==> config.mk <==
export PLATFORM = ihp-sg13g2
export DESIGN_NAME = b2b_board_readout
export DESIGN_NICKNAME = d
export VERILOG_FILES = /design/src/rtl/b2b_board_readout.sv
export SDC_FILE = /design/constraint.sdc
export NUM_CORES = 1
export LEC_CHECK = 0
export BUFFER_PORTS_ARGS = -buffer_cell sg13g2_buf_1
export CORE_UTILIZATION = 37
export CTS_CLUSTER_DIAMETER = 80
export DETAILED_ROUTE_END_ITERATION = 16
export PLACE_DENSITY = 0.6
export SLEW_MARGIN = 10
export SYNTH_ARGS = -nofsm -noshare
export SYNTH_HDL_FRONTEND = slang
export SYNTH_SLANG_ARGS = --single-unit
==> constraint.sdc <==
create_clock -name b2b_clk -period 4.1 [get_ports b2b_clk]
set_clock_uncertainty 0.05 [all_clocks]
set_input_delay 0.82 -clock b2b_clk [delete_from_list [all_inputs] [get_ports b2b_clk]]
set_output_delay 0.82 -clock b2b_clk [all_outputs]
set_load 0.03 [all_outputs]
==> src/rtl/b2b_board_readout.sv <==
// Drains one per-board output FIFO onto a valid/ready link with SOP/EOP framing,
// max-length policing, orphan dropping and saturating event/error counters.
module b2b_board_readout #(
    parameter int unsigned DATA_WIDTH      = 65,
    parameter int unsigned MAX_EVENT_WORDS = 1024,
    parameter int unsigned CNT_WIDTH       = 32
) (
    input  logic                  b2b_clk,
    input  logic                  b2b_rst_n,
    input  logic                  enable,
    input  logic                  fifo_empty,
    output logic                  fifo_read_enable,
    input  logic [DATA_WIDTH-1:0] fifo_read_data,
    output logic [DATA_WIDTH-1:0] out_data,
    output logic                  out_valid,
    input  logic                  out_ready,
    output logic                  out_sop,
    output logic                  out_eop,
    output logic                  out_err,
    output logic                  busy,
    output logic [CNT_WIDTH-1:0]  event_count,
    output logic [CNT_WIDTH-1:0]  error_count
);

    localparam int unsigned PW = $clog2(MAX_EVENT_WORDS + 1);
    localparam int unsigned BW = DATA_WIDTH + 3;

    typedef enum logic [1:0] {S_IDLE, S_PAYLOAD, S_DISCARD} state_t;

    state_t          state, state_next;
    logic [PW-1:0]   cnt, cnt_next;
    logic            in_flight;
    logic [BW-1:0]   head, head_next;
    logic [BW-1:0]   skid, skid_next;
    logic            skid_valid, skid_valid_next, out_valid_next;
    logic            fwd, w_sop, w_eop, w_err, inc_event, inc_error;
    logic            accept;
    logic [1:0]      held;

    assign {out_data, out_sop, out_eop, out_err} = head;
    assign accept = out_valid & out_ready;

    // Words still occupying the buffer after this cycle's link handshake.
    assign held = 2'(out_valid & ~out_ready) + 2'(skid_valid);
    assign fifo_read_enable = b2b_rst_n & enable & ~fifo_empty & ((held + 2'(in_flight)) < 2'd2);

    always_ff @(posedge b2b_clk or negedge b2b_rst_n) begin
        if (!b2b_rst_n) begin
            state <= S_IDLE;
            cnt   <= '0;
        end else begin
            state <= state_next;
            cnt   <= cnt_next;
        end
    end

    // Framing decision for the word arriving from the FIFO this cycle.
    always_comb begin
        state_next = state;
        cnt_next   = cnt;
        fwd        = 1'b0;
        w_sop      = 1'b0;
        w_eop      = 1'b0;
        w_err      = 1'b0;
        inc_event  = 1'b0;
        inc_error  = 1'b0;
        if (in_flight) begin
            case (state)
                S_IDLE: begin
                    if (fifo_read_data[DATA_WIDTH-1]) begin
                        fwd        = 1'b1;
                        w_sop      = 1'b1;
                        cnt_next   = '0;
                        state_next = S_PAYLOAD;
                    end else begin
                        inc_error = 1'b1;
                    end
                end
                S_PAYLOAD: begin
                    fwd = 1'b1;
                    if (fifo_read_data[DATA_WIDTH-1]) begin
                        w_eop      = 1'b1;
                        inc_event  = 1'b1;
                        state_next = S_IDLE;
                    end else if (cnt == PW'(MAX_EVENT_WORDS - 1)) begin
                        w_eop      = 1'b1;
                        w_err      = 1'b1;
                        inc_error  = 1'b1;
                        state_next = S_DISCARD;
                    end else begin
                        cnt_next = cnt + PW'(1);
                    end
                end
                S_DISCARD: begin
                    if (fifo_read_data[DATA_WIDTH-1]) begin
                        state_next = S_IDLE;
                    end
                end
                default: state_next = S_IDLE;
            endcase
        end
    end

    // Two-entry output buffer: head drives the link, skid catches a word while head stalls.
    always_comb begin
        head_next       = head;
        skid_next       = skid;
        skid_valid_next = skid_valid;
        out_valid_next  = out_valid;
        if (accept || !out_valid) begin
            if (skid_valid) begin
                head_next       = skid;
                out_valid_next  = 1'b1;
                skid_valid_next = fwd;
                if (fwd) begin
                    skid_next = {fifo_read_data, w_sop, w_eop, w_err};
                end
            end else begin
                out_valid_next = fwd;
                if (fwd) begin
                    head_next = {fifo_read_data, w_sop, w_eop, w_err};
                end
            end
        end else if (fwd) begin
            skid_next       = {fifo_read_data, w_sop, w_eop, w_err};
            skid_valid_next = 1'b1;
        end
    end

    always_ff @(posedge b2b_clk or negedge b2b_rst_n) begin
        if (!b2b_rst_n) begin
            in_flight  <= 1'b0;
            head       <= '0;
            skid       <= '0;
            skid_valid <= 1'b0;
            out_valid  <= 1'b0;
            busy       <= 1'b0;
        end else begin
            in_flight  <= fifo_read_enable;
            head       <= head_next;
            skid       <= skid_next;
            skid_valid <= skid_valid_next;
            out_valid  <= out_valid_next;
            busy       <= fifo_read_enable | out_valid_next | skid_valid_next |
                          (state_next != S_IDLE);
        end
    end

    // Saturating counters, bumped when the classifying word is captured.
    always_ff @(posedge b2b_clk or negedge b2b_rst_n) begin
        if (!b2b_rst_n) begin
            event_count <= '0;
            error_count <= '0;
        end else begin
            if (inc_event && (event_count != '1)) begin
                event_count <= event_count + CNT_WIDTH'(1);
            end
            if (inc_error && (error_count != '1)) begin
                error_count <= error_count + CNT_WIDTH'(1);
            end
        end
    end

endmodule

## Word-level counts from Yosys, hierarchy flattened

Cells that the tools add are included.

- Bits in registers: 217
- Bits of input ports: 70
- Output and inout bits: 135
- Logic and storage cells: 82

- $add $sub $neg: 5
- $lt $le $gt $ge: 1
- Equality and inequality tests: 9
- Mux-type cells: 37
- Bitwise operators: 10
- Reduce and logical (&&, ||, !) cells: 10

Operator list:

| cell | count |
|---|---|
| 68-bit two-way mux | 5 |
| 32-bit by 1-bit adder with 32-bit output, second input constant | 2 |
| 32-bit != test, second input constant | 2 |
| 11-bit two-way mux | 3 |
| 11-bit one-hot mux with 2 select lines | 1 |
| 1-bit two-way mux | 20 |
| 11-bit by 1-bit adder with 11-bit output, second input constant | 1 |
| 11-bit by 10-bit == test with 1-bit output, second input constant | 1 |
| 2-bit two-way mux | 5 |
| 2-bit != test, second input constant | 4 |
| 2-bit one-hot mux with 3 select lines | 1 |
| 2-bit nonzero test | 3 |
| 5-bit AND reduction | 1 |
| 2-bit by 1-bit adder with 2-bit output | 2 |
| 1-bit AND | 4 |
| 1-bit one-hot mux with 2 select lines | 2 |
| 1-bit OR | 3 |
| 1-bit by 2-bit AND with 2-bit output | 1 |
| 2-bit by 1-bit == test with 1-bit output, second input constant | 1 |
| 2-bit == test, second input constant | 1 |
| 1-bit logical AND | 2 |
| 2-bit logical NOT | 1 |
| 2-bit < comparator, second input constant | 1 |
| 1-bit inverter with 2-bit output | 1 |
| 4 further kinds | 4 |

## Longest topological paths before layout

Gate-level depths: netlist of the first run.

- Word-level depth: 9
- Depth in mapped cells: 10
- Depth with buffers taken out: 6

## Least setup slack after synthesis of the first run

OpenSTA, ideal clock, no wires.

- Path type: input-to-output
- From: input port out_ready
- To: output port fifo_read_enable
- Data arrival time: 1260 ps
- Required time: 3230 ps
- Slack: 1970 ps
- Stages on the path: 3
- Cell sequence: nor2b_1 a21o_1 a21oi_1

- Longest elaborated chain between the ends: 6

RTL lines:

| what | RTL line | RTL |
|---|---|---|
| from (decl) | 16 | `input logic out_ready,` |
| 1-bit inverter with 2-bit output | 44 | `assign held = 2'(out_valid & ~out_ready) + 2'(skid_valid);` |
| 1-bit by 2-bit AND with 2-bit output | 44 |  |
| 2-bit by 1-bit adder with 2-bit output | 44 |  |
| 2-bit by 1-bit adder with 2-bit output | 45 | `assign fifo_read_enable = b2b_rst_n & enable & ~fifo_empty & ((held + 2'(in_flight)) < 2'd2);` |
| 2-bit < comparator | 45 |  |
| 1-bit AND | 45 |  |
| to (decl) | 12 | `output logic fifo_read_enable,` |

Every way passes these cells.

## Worst setup path after layout of the first run

- From: input port b2b_rst_n
- To: output port fifo_read_enable

- Longest elaborated chain between the ends: 3

RTL lines:

| what | RTL line | RTL |
|---|---|---|
| from (decl) | 9 | `input logic b2b_rst_n,` |
| 1-bit AND (3 in a row) | 45 |  |

Every way passes these cells.

==> results of run 1 <==
-- path summary, 6_finish.rpt --
check,start,end,depth (start not counted)
hold / removal,head[22],head[22],2
max in group asynchronous,b2b_rst_n,skid[39],7
setup reg to reg,skid_valid,skid[50],7
min in group asynchronous,b2b_rst_n,error_count[9],1
setup / recovery,b2b_rst_n,fifo_read_enable,4
hold reg to reg,head[22],head[22],2
-- power by group through the flow --
stage | logic, uW | clock network, uW | registers (uW)
after detailed placement | 577 | 0 | 3440
after CTS | 579 | 1720 | 3420
after global routing | 622 | 1790 | 3440
after global placement | 570 | 0 | 3430
after floorplan | 221 | 0 | 3570
final | 567 | 1690 | 3410
-- per-stage QoR --
| step | utilization | cell area [sq um] |
|---|---|---|
| 6_report | 0.442 | 20800 |
| 5_1_grt | 0.442 | 20800 |
| 4_1_cts | 0.442 | 20800 |
| 3_5_place_dp | 0.411 | 19400 |
| 3_3_place_gp | 0.411 | 19400 |
| 2_1_floorplan | - | 17700 |
-- sequential cells by signal, indices dropped and copies added, names as in the netlist --
name         cells
skid            68
in_flight        1
head            68
busy             1
out_valid        1
cnt             11
event_count     32
state            2
skid_valid       1
error_count     32
-- cell type report --
| type | instances | area, sq um |
|---|---|---|
| clock buffers | 33 | 1390 |
| clock inverters | 5 | 30.8 |
| fillers | 2759 | 26300 |
| inverters | 18 | 98.0 |
| multi-input cells | 626 | 6510 |
| flip-flops and latches | 217 | 10600 |
| repair buffers | 292 | 2130 |
-- cells in the final DEF (no fill, tap or decap) --
cell      netlist  layout
buf_1          44     291
dfrbpq_1      217     217
nand2_1       110     110
o21ai_1        90      90
a21oi_1        86      86
mux2_1         70      70
nor2b_1        67      67
nor2_1         36      36
xnor2_1        36      36
buf_16          0      28
inv_1          18      21
nand3_1        21      21
nand4_1        20      20
and2_1         14      14
xor2_1         13      13
nor3_1         12      12
nand2b_1        7       7
a21o_1          7       7
and4_1          7       7
or4_1           6       6
or2_1           6       6
nor4_1          5       5
and3_1          5       5
buf_8           2       5
nand3b_1        2       2
a22oi_1         2       2
inv_2           0       2
or3_1           1       1
nor2b_2         1       1
nor4_2          1       1
nor2_2          1       1
buf_4           3       1
-- metal layers --
metal | global-route usage | wire length (um) | share of wire
Metal3 | 0.116 | 16200 | 0.49
Metal5 | 0 | 0 | 0
Metal2 | 0.150 | 16700 | 0.51
Metal4 | 0 | 77 | 0.0023
-- critical path: cells and delay by family --
kind                   cells  cell delay, ps
AND/OR/NAND/NOR            1             240
AO/OA/AOI/OAI              1             190
buffers and inverters      2             310
-- cells by family after synthesis --
group                  share of synthesized area
AND/OR/NAND/NOR                            0.159
flip-flops                                 0.599
AO/OA/AOI/OAI                             0.0963
buffers and inverters                     0.0338
multiplexers                              0.0716
XOR/XNOR                                  0.0401
==> impl_metrics.env, run 1 <==
export IMPL_status="finished clean"
export IMPL_grt_pass1_vias=7407
export IMPL_cp_data_required_time_ps=3230
export IMPL_path_clk_slew_ps=30
export IMPL_root_buffer="buf_8"
export IMPL_pre_cts_ws_ps=1530
export IMPL_finalPower_uw=5670
export IMPL_p_leak_uw=1.77
export IMPL_fin_setup_tns_ps=0
export IMPL_ys_seq_area_frac=0.599
export IMPL_syn_area_per_cell_sq_um=19.3
export IMPL_finalCriticalPeriod_ps=2440
export IMPL_clkPwrFrac=0.298
export IMPL_rows=57
export IMPL_postCtsSetupRepairBufs=0
export IMPL_path_common_cell="buf_1"
export IMPL_htreeDepth=2
export IMPL_cp_arrival_ps=1570
export IMPL_drt_total_wl_um=33000
export IMPL_cp_end_kind="output port"
export IMPL_crit_fanout=5
export IMPL_start_util=0.377
export IMPL_via_per_inst=5.91
export IMPL_synth_most_common_cell="dfrbpq_1"
export IMPL_synth_ff_type="dfrbpq_1"
export IMPL_area_delta_synth_final_pct=17.2
export IMPL_hold_buffers=0
export IMPL_hold_ws_ps=228
export IMPL_dp_cells=1153
export IMPL_irDropWorstVdd_mv=5.37
export IMPL_cts_tree="built"
export IMPL_ant_nets=0
export IMPL_reg2reg_slack_ps=2180
export IMPL_cts_buffer_depth=3
export IMPL_first_pass_iters=4
export IMPL_drv_fanout=0
export IMPL_finalNonFillerCells=1191
export IMPL_worstMarginPinSlew_ps=389
export IMPL_rsz0062_at_grt="false"
export IMPL_p_sw_uw=1110
export IMPL_grt_ovfl_total=0
export IMPL_track_usage=0.0657
export IMPL_slew_violations=0
export IMPL_synth_top_cell_by_area="dfrbpq_1"
export IMPL_clk_insertion_delay_late_ps=300
export IMPL_yosysUniqueCellTypes=31
export IMPL_seq_power_share=0.602
export IMPL_slew_headroom=0.845
export IMPL_synth_fp_nets=990
export IMPL_synth_area_leaders="dfrbpq_1, mux2_1, o21ai_1, nand2_1, a21oi_1"
export IMPL_internal_power_uw=4560
export IMPL_ys_ff_latch=217
export IMPL_p_comb_frac=0.100
export IMPL_cpPeakStageDelay_ps=240
export IMPL_drive_gt1_frac=0.0327
export IMPL_cp_start_kind="input pin"
export IMPL_core_area_sq_um=47100
export IMPL_dp_hpwl_um=25900
export IMPL_grt_pass1_wl_um=50700
export IMPL_sw_frac_of_total=0.195
export IMPL_finalCritPeriodShare=0.594
export IMPL_antenna_found_initial=0
export IMPL_hp_class="reg2reg"
export IMPL_ctsResizeCount=0
export IMPL_hold_viol=0
export IMPL_finalWeightedCongestion=0.537
export IMPL_grt_max_degree=9
export IMPL_cts_buffers_inserted=33
export IMPL_drt_iter0_drc=289
export IMPL_synthCells=920
export IMPL_antenna_cells=0
export IMPL_dieHeight_um=254
export IMPL_yosys_warnings=1
export IMPL_dr_total_vias=7040
export IMPL_die_area_sq_um=64500
export IMPL_drc=0
export IMPL_io_pins=205
export IMPL_setup_viol=0
export IMPL_port_buffers=204
export IMPL_power_density_nw_per_um2=273
export IMPL_nets=1258
export IMPL_timing_fmax_mhz=410
export IMPL_crit_slowest_cell="nand3b_1"
export IMPL_syn_cell_area_sq_um=17700
export IMPL_cts_sinks=217
export IMPL_maxCapViolCount=0
export IMPL_path_class="in2out"
export IMPL_synthDominantCellAreaShare=0.599
export IMPL_tap_cells=0
export IMPL_path_cells="buf_1 -> nand3b_1 -> a21oi_1 -> buf_1"
export IMPL_fin_ws_ps=1660
export IMPL_synth_commonest_cells="dfrbpq_1, nand2_1, o21ai_1, a21oi_1, mux2_1"
export IMPL_wl_per_cell_um=27.7
export IMPL_die_w_um=254
Note: power is estimated with default switching activity, not from simulation.
==> run 2: changes to the inputs <==
==> constraint.sdc (replaced) <==
create_clock -name b2b_clk -period 2.4 [get_ports b2b_clk]
set_clock_uncertainty 0.05 [all_clocks]
set_input_delay 0.48 -clock b2b_clk [delete_from_list [all_inputs] [get_ports b2b_clk]]
set_output_delay 0.48 -clock b2b_clk [all_outputs]
set_load 0.03 [all_outputs]
==> impl_metrics.env, run 2 (synthesized netlist as in run 1, its figures left out) <==
export IMPL_status="finished clean"
export IMPL_path_class="reg2reg"
export IMPL_port_buffers=204
export IMPL_p_comb_frac=0.100
export IMPL_maxCapViolCount=0
export IMPL_design_area_sq_um=20900
export IMPL_hp_class="reg2reg"
export IMPL_power_density_nw_per_um2=467
export IMPL_cts_sinks=217
export IMPL_internal_power_uw=7850
export IMPL_fin_ws_ps=666
export IMPL_grt_ovfl_total=0
export IMPL_clkPwrFrac=0.302
export IMPL_reg2reg_slack_ps=670
export IMPL_path_clk_slew_ps=30
export IMPL_area_delta_synth_final_pct=17.6
export IMPL_antenna_cells=0
export IMPL_rr_endpoint="error_count[30]"
export IMPL_cp_data_required_time_ps=2530
export IMPL_start_util=0.377
export IMPL_area_sequential_sq_um=10600
export IMPL_root_buffer="buf_8"
export IMPL_p_leak_uw=1.74
export IMPL_cp_end_kind="flop"
export IMPL_cts_tree="built"
export IMPL_cp_startpoint="cnt[0]"
export IMPL_first_pass_iters=4
export IMPL_ctsResizeCount=0
export IMPL_io_pins=205
export IMPL_worstMarginPinSlew_ps=430
export IMPL_wl_per_cell_um=28.1
export IMPL_track_usage=0.0679
export IMPL_clk_insertion_delay_late_ps=300
export IMPL_via_per_inst=5.94
export IMPL_core_area_sq_um=47100
export IMPL_fin_setup_tns_ps=0
export IMPL_slew_headroom=0.829
export IMPL_drc=0
export IMPL_layout_common_cells="buf_1, dfrbpq_1, nand2_1"
export IMPL_dieHeight_um=254
export IMPL_whs_path_depth=2
export IMPL_setup_viol=0
export IMPL_finalWeightedCongestion=0.543
export IMPL_cp_arrival_ps=1870
export IMPL_hold_viol=0
export IMPL_worstReg2RegStart="cnt[0]"
export IMPL_finalCriticalPeriod_ps=1730
export IMPL_postCtsSetupRepairBufs=0
export IMPL_rows=57
export IMPL_die_area_sq_um=64500
export IMPL_layout_commonest_cell="buf_1"
export IMPL_drv_fanout=0
export IMPL_multi_input_area_sq_um=6510
export IMPL_hold_buffers=0
export IMPL_die_w_um=254
export IMPL_sw_frac_of_total=0.194
export IMPL_rsz0062_at_grt="false"
export IMPL_htreeDepth=2
export IMPL_cp_start_kind="flop"
export IMPL_seq_power_share=0.598
export IMPL_nets=1264
export IMPL_reg_top3="head x68, skid x68"
export IMPL_pre_cts_ws_ps=445
export IMPL_dp_hpwl_um=26600
export IMPL_drt_iter0_drc=337
export IMPL_grt_max_degree=9
export IMPL_irDropWorstVdd_mv=9.81
export IMPL_crit_path_end="error_count[30]"
export IMPL_slew_violations=0
export IMPL_reg2reg_depth=6
export IMPL_ant_nets=0
export IMPL_tap_cells=0
export IMPL_drive_gt1_frac=0.0385
export IMPL_dpl_cell_area_sq_um=19400
export IMPL_grt_pass1_vias=7732
export IMPL_cts_buffer_depth=3
export IMPL_crit_fanout=8
export IMPL_cts_buffers_inserted=33
export IMPL_drt_total_wl_um=33600
export IMPL_antenna_found_initial=0
export IMPL_dr_total_vias=7094
export IMPL_finalCritPeriodShare=0.722
export IMPL_grt_pass1_wl_um=52700
export IMPL_timing_fmax_mhz=577
export IMPL_p_sw_uw=1890
export IMPL_fillerInstances=2838
[run 2: cell types whose count changed in the layout (fill, tap and decap cells not counted)]
| cell | before | now |
|---|---|---|
| inv_2 | 2 | 0 |
| buf_1 | 291 | 289 |
| inv_1 | 21 | 19 |
| buf_2 | 0 | 8 |
| buf_16 | 28 | 29 |
[run 2: final cells by class]
cell class                      count  share of cell area
Sequential cell                   217               0.510
Multi-Input combinational cell    626               0.312
Clock inverter                      1            0.000261
Clock buffer                       34              0.0687
Inverter                           18             0.00470
Timing Repair Buffer              298               0.105
[run 2: how the worst min path moves through the flow]
stage                     to      from
global placement     cnt[10]   cnt[10]
floorplan            cnt[10]   cnt[10]
detailed placement   cnt[10]   cnt[10]
finish               cnt[10]   cnt[10]
global route        head[35]  head[35]
CTS                  cnt[10]   cnt[10]
[run 2: critical path, cell delays in order (launching register included)]
cell,delay [ps]
dfrbpq_1,250
nand3_1,220
or4_1,290
a21o_1,220
nor3_1,180
and4_1,240
mux2_1,170
[run 2: metrics by stage]
step / total power [uW] / hold slack [ps] / utilization / cells
2_1_floorplan: 6470 / 201 / - / 920
3_3_place_gp: 6850 / 216 / 0.413 / 1159
3_5_place_dp: 6860 / 219 / 0.413 / 1159
4_1_cts: 9810 / 226 / 0.443 / 1194
5_1_grt: 10100 / 243 / 0.443 / 1194
6_report: 9740 / 225 / 0.443 / 1194
[run 2: routing by layer]
| metal | global-route usage | up-vias | wire length (um) |
|---|---|---|---|
| Metal1 | - | 3866 | - |
| Metal2 | 0.157 | 3194 | 17200 |
| Metal5 | 0 | - | 0 |
| Metal4 | 0 | 0 | 147 |
| Metal3 | 0.118 | 34 | 16200 |
[run 2: power groups by stage]
stage / clock [uW] / sequential, uW / combinational [uW]
finish: 2940 / 5830 / 970
floorplan: 0 / 6100 / 377
CTS: 2980 / 5830 / 995
detailed placement: 0 / 5870 / 989
global route: 3110 / 5880 / 1070
global placement: 0 / 5860 / 984
==> run 3: changes to the inputs <==
--- a/config.mk
+++ b/config.mk
@@ -5,6 +5,7 @@
 export SDC_FILE = /design/constraint.sdc
 export NUM_CORES = 1
 export LEC_CHECK = 0
+export ABC_AREA = 1
 export BUFFER_PORTS_ARGS = -buffer_cell sg13g2_buf_1
 export CORE_UTILIZATION = 37
 export CTS_CLUSTER_DIAMETER = 80
==> constraint.sdc (replaced) <==
create_clock -name b2b_clk -period 1.6 [get_ports b2b_clk]
set_clock_uncertainty 0.05 [all_clocks]
set_input_delay 0.32 -clock b2b_clk [delete_from_list [all_inputs] [get_ports b2b_clk]]
set_output_delay 0.32 -clock b2b_clk [all_outputs]
set_load 0.03 [all_outputs]
==> impl_metrics.env, run 3 <==
export IMPL_violations="negative setup slack"
export IMPL_yosysUniqueCellTypes=30
export IMPL_maxCapViolCount=0
export IMPL_grt_max_degree=9
export IMPL_cts_tree="built"
export IMPL_syn_cell_area_sq_um=17800
export IMPL_die_w_um=255
export IMPL_synth_commonest_cells="dfrbpq_1, nand2_1, o21ai_1, inv_1, mux2_1"
export IMPL_layout_common_cells="buf_1, dfrbpq_1, nand2_1"
export IMPL_drt_total_wl_um=38900
export IMPL_dpl_cell_area_sq_um=21100
export IMPL_power_density_nw_per_um2=651
export IMPL_reg2reg_slack_ps=-670
export IMPL_cp_start_kind="flop"
export IMPL_min_to="skid[5]"
export IMPL_drv_fanout=0
export IMPL_ys_ff_latch=217
export IMPL_rsz0062_at_grt="true"
export IMPL_cpPeakStageDelay_ps=180
export IMPL_drt_iter0_drc=463
export IMPL_drive_gt1_frac=0.149
export IMPL_synth_top_cell_by_area="dfrbpq_1"
export IMPL_reg_top3="head x68, skid x68"
export IMPL_hold_buffers=0
export IMPL_antenna_cells=0
export IMPL_root_buffer="buf_8"
export IMPL_irDropWorstVdd_mv=13.5
export IMPL_path_cells="nand2_2 -> nor2_2 -> nand2_2 -> nor2b_2 -> buf_1 -> nand2_2 -> nor2_2 -> inv_2 -> nor3_2 -> nand3_1 -> nor2_2 -> inv_2 -> nor3_2 -> nand3_1 -> nor3_2 -> buf_1 -> nand3_1 -> nor2_2 -> nand2_2 -> inv_2 -> nand3_1 -> a21o_1"
export IMPL_synth_area_leaders="dfrbpq_1, o21ai_1, nand2_1, mux2_1, inv_1"
export IMPL_path_clk_slew_ps=30
export IMPL_grt_pass1_vias=9104
export IMPL_dr_total_vias=8638
export IMPL_slew_headroom=0.874
export IMPL_crit_slowest_cell="dfrbpq_2"
export IMPL_area_delta_synth_final_pct=37.4
export IMPL_slew_violations=0
export IMPL_start_util=0.378
export IMPL_synthCells=1002
export IMPL_grt_ovfl_total=0
export IMPL_dp_hpwl_um=27700
export IMPL_status="complete, but fails checks"
export IMPL_track_usage=0.0796
export IMPL_grt_pass1_wl_um=61900
export IMPL_fin_setup_tns_ps=-43730
export IMPL_path_depth=22
export IMPL_fillerInstances=2676
export IMPL_multi_input_area_sq_um=6390
export IMPL_yosys_warnings=1
export IMPL_wl_per_cell_um=23.8
export IMPL_synth_most_common_cell="dfrbpq_1"
export IMPL_cts_buffers_inserted=33
export IMPL_core_area_sq_um=47200
export IMPL_finalWeightedCongestion=0.512
export IMPL_htreeDepth=2
export IMPL_via_per_inst=5.28
export IMPL_cp_end_kind="flop"
export IMPL_synth_fp_nets=1072
export IMPL_antenna_found_initial=0
export IMPL_rr_endpoint="event_count[30]"
export IMPL_cp_data_required_time_ps=1730
export IMPL_final_core_util=0.520
export IMPL_finalCriticalPeriod_ps=2270
export IMPL_timing_fmax_mhz=440
export IMPL_io_pins=205
export IMPL_ant_nets=0
export IMPL_die_area_sq_um=64800
export IMPL_finalCritPeriodShare=1.42
export IMPL_layout_commonest_cell="buf_1"
export IMPL_setup_viol=82
export IMPL_ys_seq_area_frac=0.596
export IMPL_area_sequential_sq_um=10600
export IMPL_worstMarginPinSlew_ps=316
export IMPL_crit_family="simple AND/OR/NAND/NOR gates"
export IMPL_crit_fanout=3
export IMPL_rows=57
export IMPL_tap_cells=0
export IMPL_p_leak_uw=1.57
export IMPL_hold_viol=0
export IMPL_drc=0
export IMPL_whs_path_depth=3
export IMPL_clk_insertion_delay_late_ps=300
export IMPL_first_pass_iters=4
export IMPL_synthDominantCellAreaShare=0.596
export IMPL_reg2reg_depth=22
export IMPL_cp_arrival_ps=2410
export IMPL_path_class="reg2reg"
export IMPL_cp_num_buf_inv=5
export IMPL_cts_sinks=217
export IMPL_nets=1705
export IMPL_worstReg2RegStart="event_count[1]"
export IMPL_dieHeight_um=255
export IMPL_hp_class="in2reg"
export IMPL_hold_path_startpoint="fifo_read_data[2]"
export IMPL_fin_ws_ps=-671
export IMPL_syn_area_per_cell_sq_um=17.8
export IMPL_port_buffers=204
export IMPL_synth_ff_type="dfrbpq_1"
export IMPL_design_area_sq_um=24500
export IMPL_cts_buffer_depth=3
[run 3: changes by cell type after synthesis, moves of 8 or more]
cell	before	now
a21oi_1	86	29
and2_1	14	4
buf_2	10	1
inv_1	18	136
nand2_1	110	175
nand2_2	0	8
nand4_1	20	8
nor2_2	1	9
nor2b_1	67	7
nor3_2	0	12
o21ai_1	90	151
[run 3: cells by family after synthesis]
logic type | Yosys count | synth area share
DFF | 217 | 0.596
xor gates and xnor gates | 42 | 0.0342
muxes | 66 | 0.0671
AOI/OAI and AO/OA | 183 | 0.0935
buffers and inverters | 184 | 0.0638
and+or+nand+nor | 310 | 0.146
[run 3: final cells by class]
| cell class | instances | area share |
|---|---|---|
| Clock inverter | 2 | 0.000592 |
| Clock buffer | 34 | 0.0576 |
| Inverter | 141 | 0.0336 |
| Multi-Input combinational cell | 601 | 0.261 |
| Timing Repair Buffer | 641 | 0.213 |
| Sequential cell | 217 | 0.434 |
[run 3: through the flow]
| stage | cells | worst slack, ps | hold slack [ps] | total power (uW) |
|---|---|---|---|---|
| 6_report | 1636 | -671 | 160 | 16000 |
| 5_1_grt | 1636 | -865 | 126 | 16600 |
| 4_1_cts | 1644 | -537 | 129 | 16000 |
| 3_5_place_dp | 1392 | -617 | 221 | 11500 |
| 3_3_place_gp | 1392 | -476 | 217 | 11400 |
| 2_1_floorplan | 1002 | -552 | 205 | 10600 |
[run 3: worst max-delay path by stage]
stage / from / endpoint
2_1_floorplan: event_count[1] / event_count[10]
3_3_place_gp: error_count[2] / error_count[23]
3_5_place_dp: error_count[2] / error_count[23]
4_1_cts: error_count[0] / error_count[23]
5_1_grt: event_count[1] / event_count[30]
6_report: event_count[1] / event_count[30]
[run 3: where the power goes]
part	internal (uW)	total (uW)	switching [uW]
sequential	8820	9200	376
clock	2810	4370	1560
combinational	953	2390	1440
total	12600	16000	3370
[run 3: timing repair]
| item | 4_1_cts | 5_1_grt |
|---|---|---|
| resized for setup | 61 | 46 |
| hold endpoints to repair | 0 | 0 |
| setup endpoints to repair | 82 | 83 |
| cloned | 0 | 0 |
| setup buffers | 251 | 50 |
| pin swaps | 39 | 41 |
[run 3: worst min-delay path: stages]
cell and delay (ps):
buf_1 50, inv_1 40, o21ai_1 60
[run 3: routing by layer]
layer	part of all wire	GRT usage	wire length, um	up-vias
Metal5	0	0	0	-
Metal4	0.021	0.00247	814	0
Metal3	0.42	0.120	16400	114
Metal1	-	-	-	4690
Metal2	0.56	0.205	21700	3834
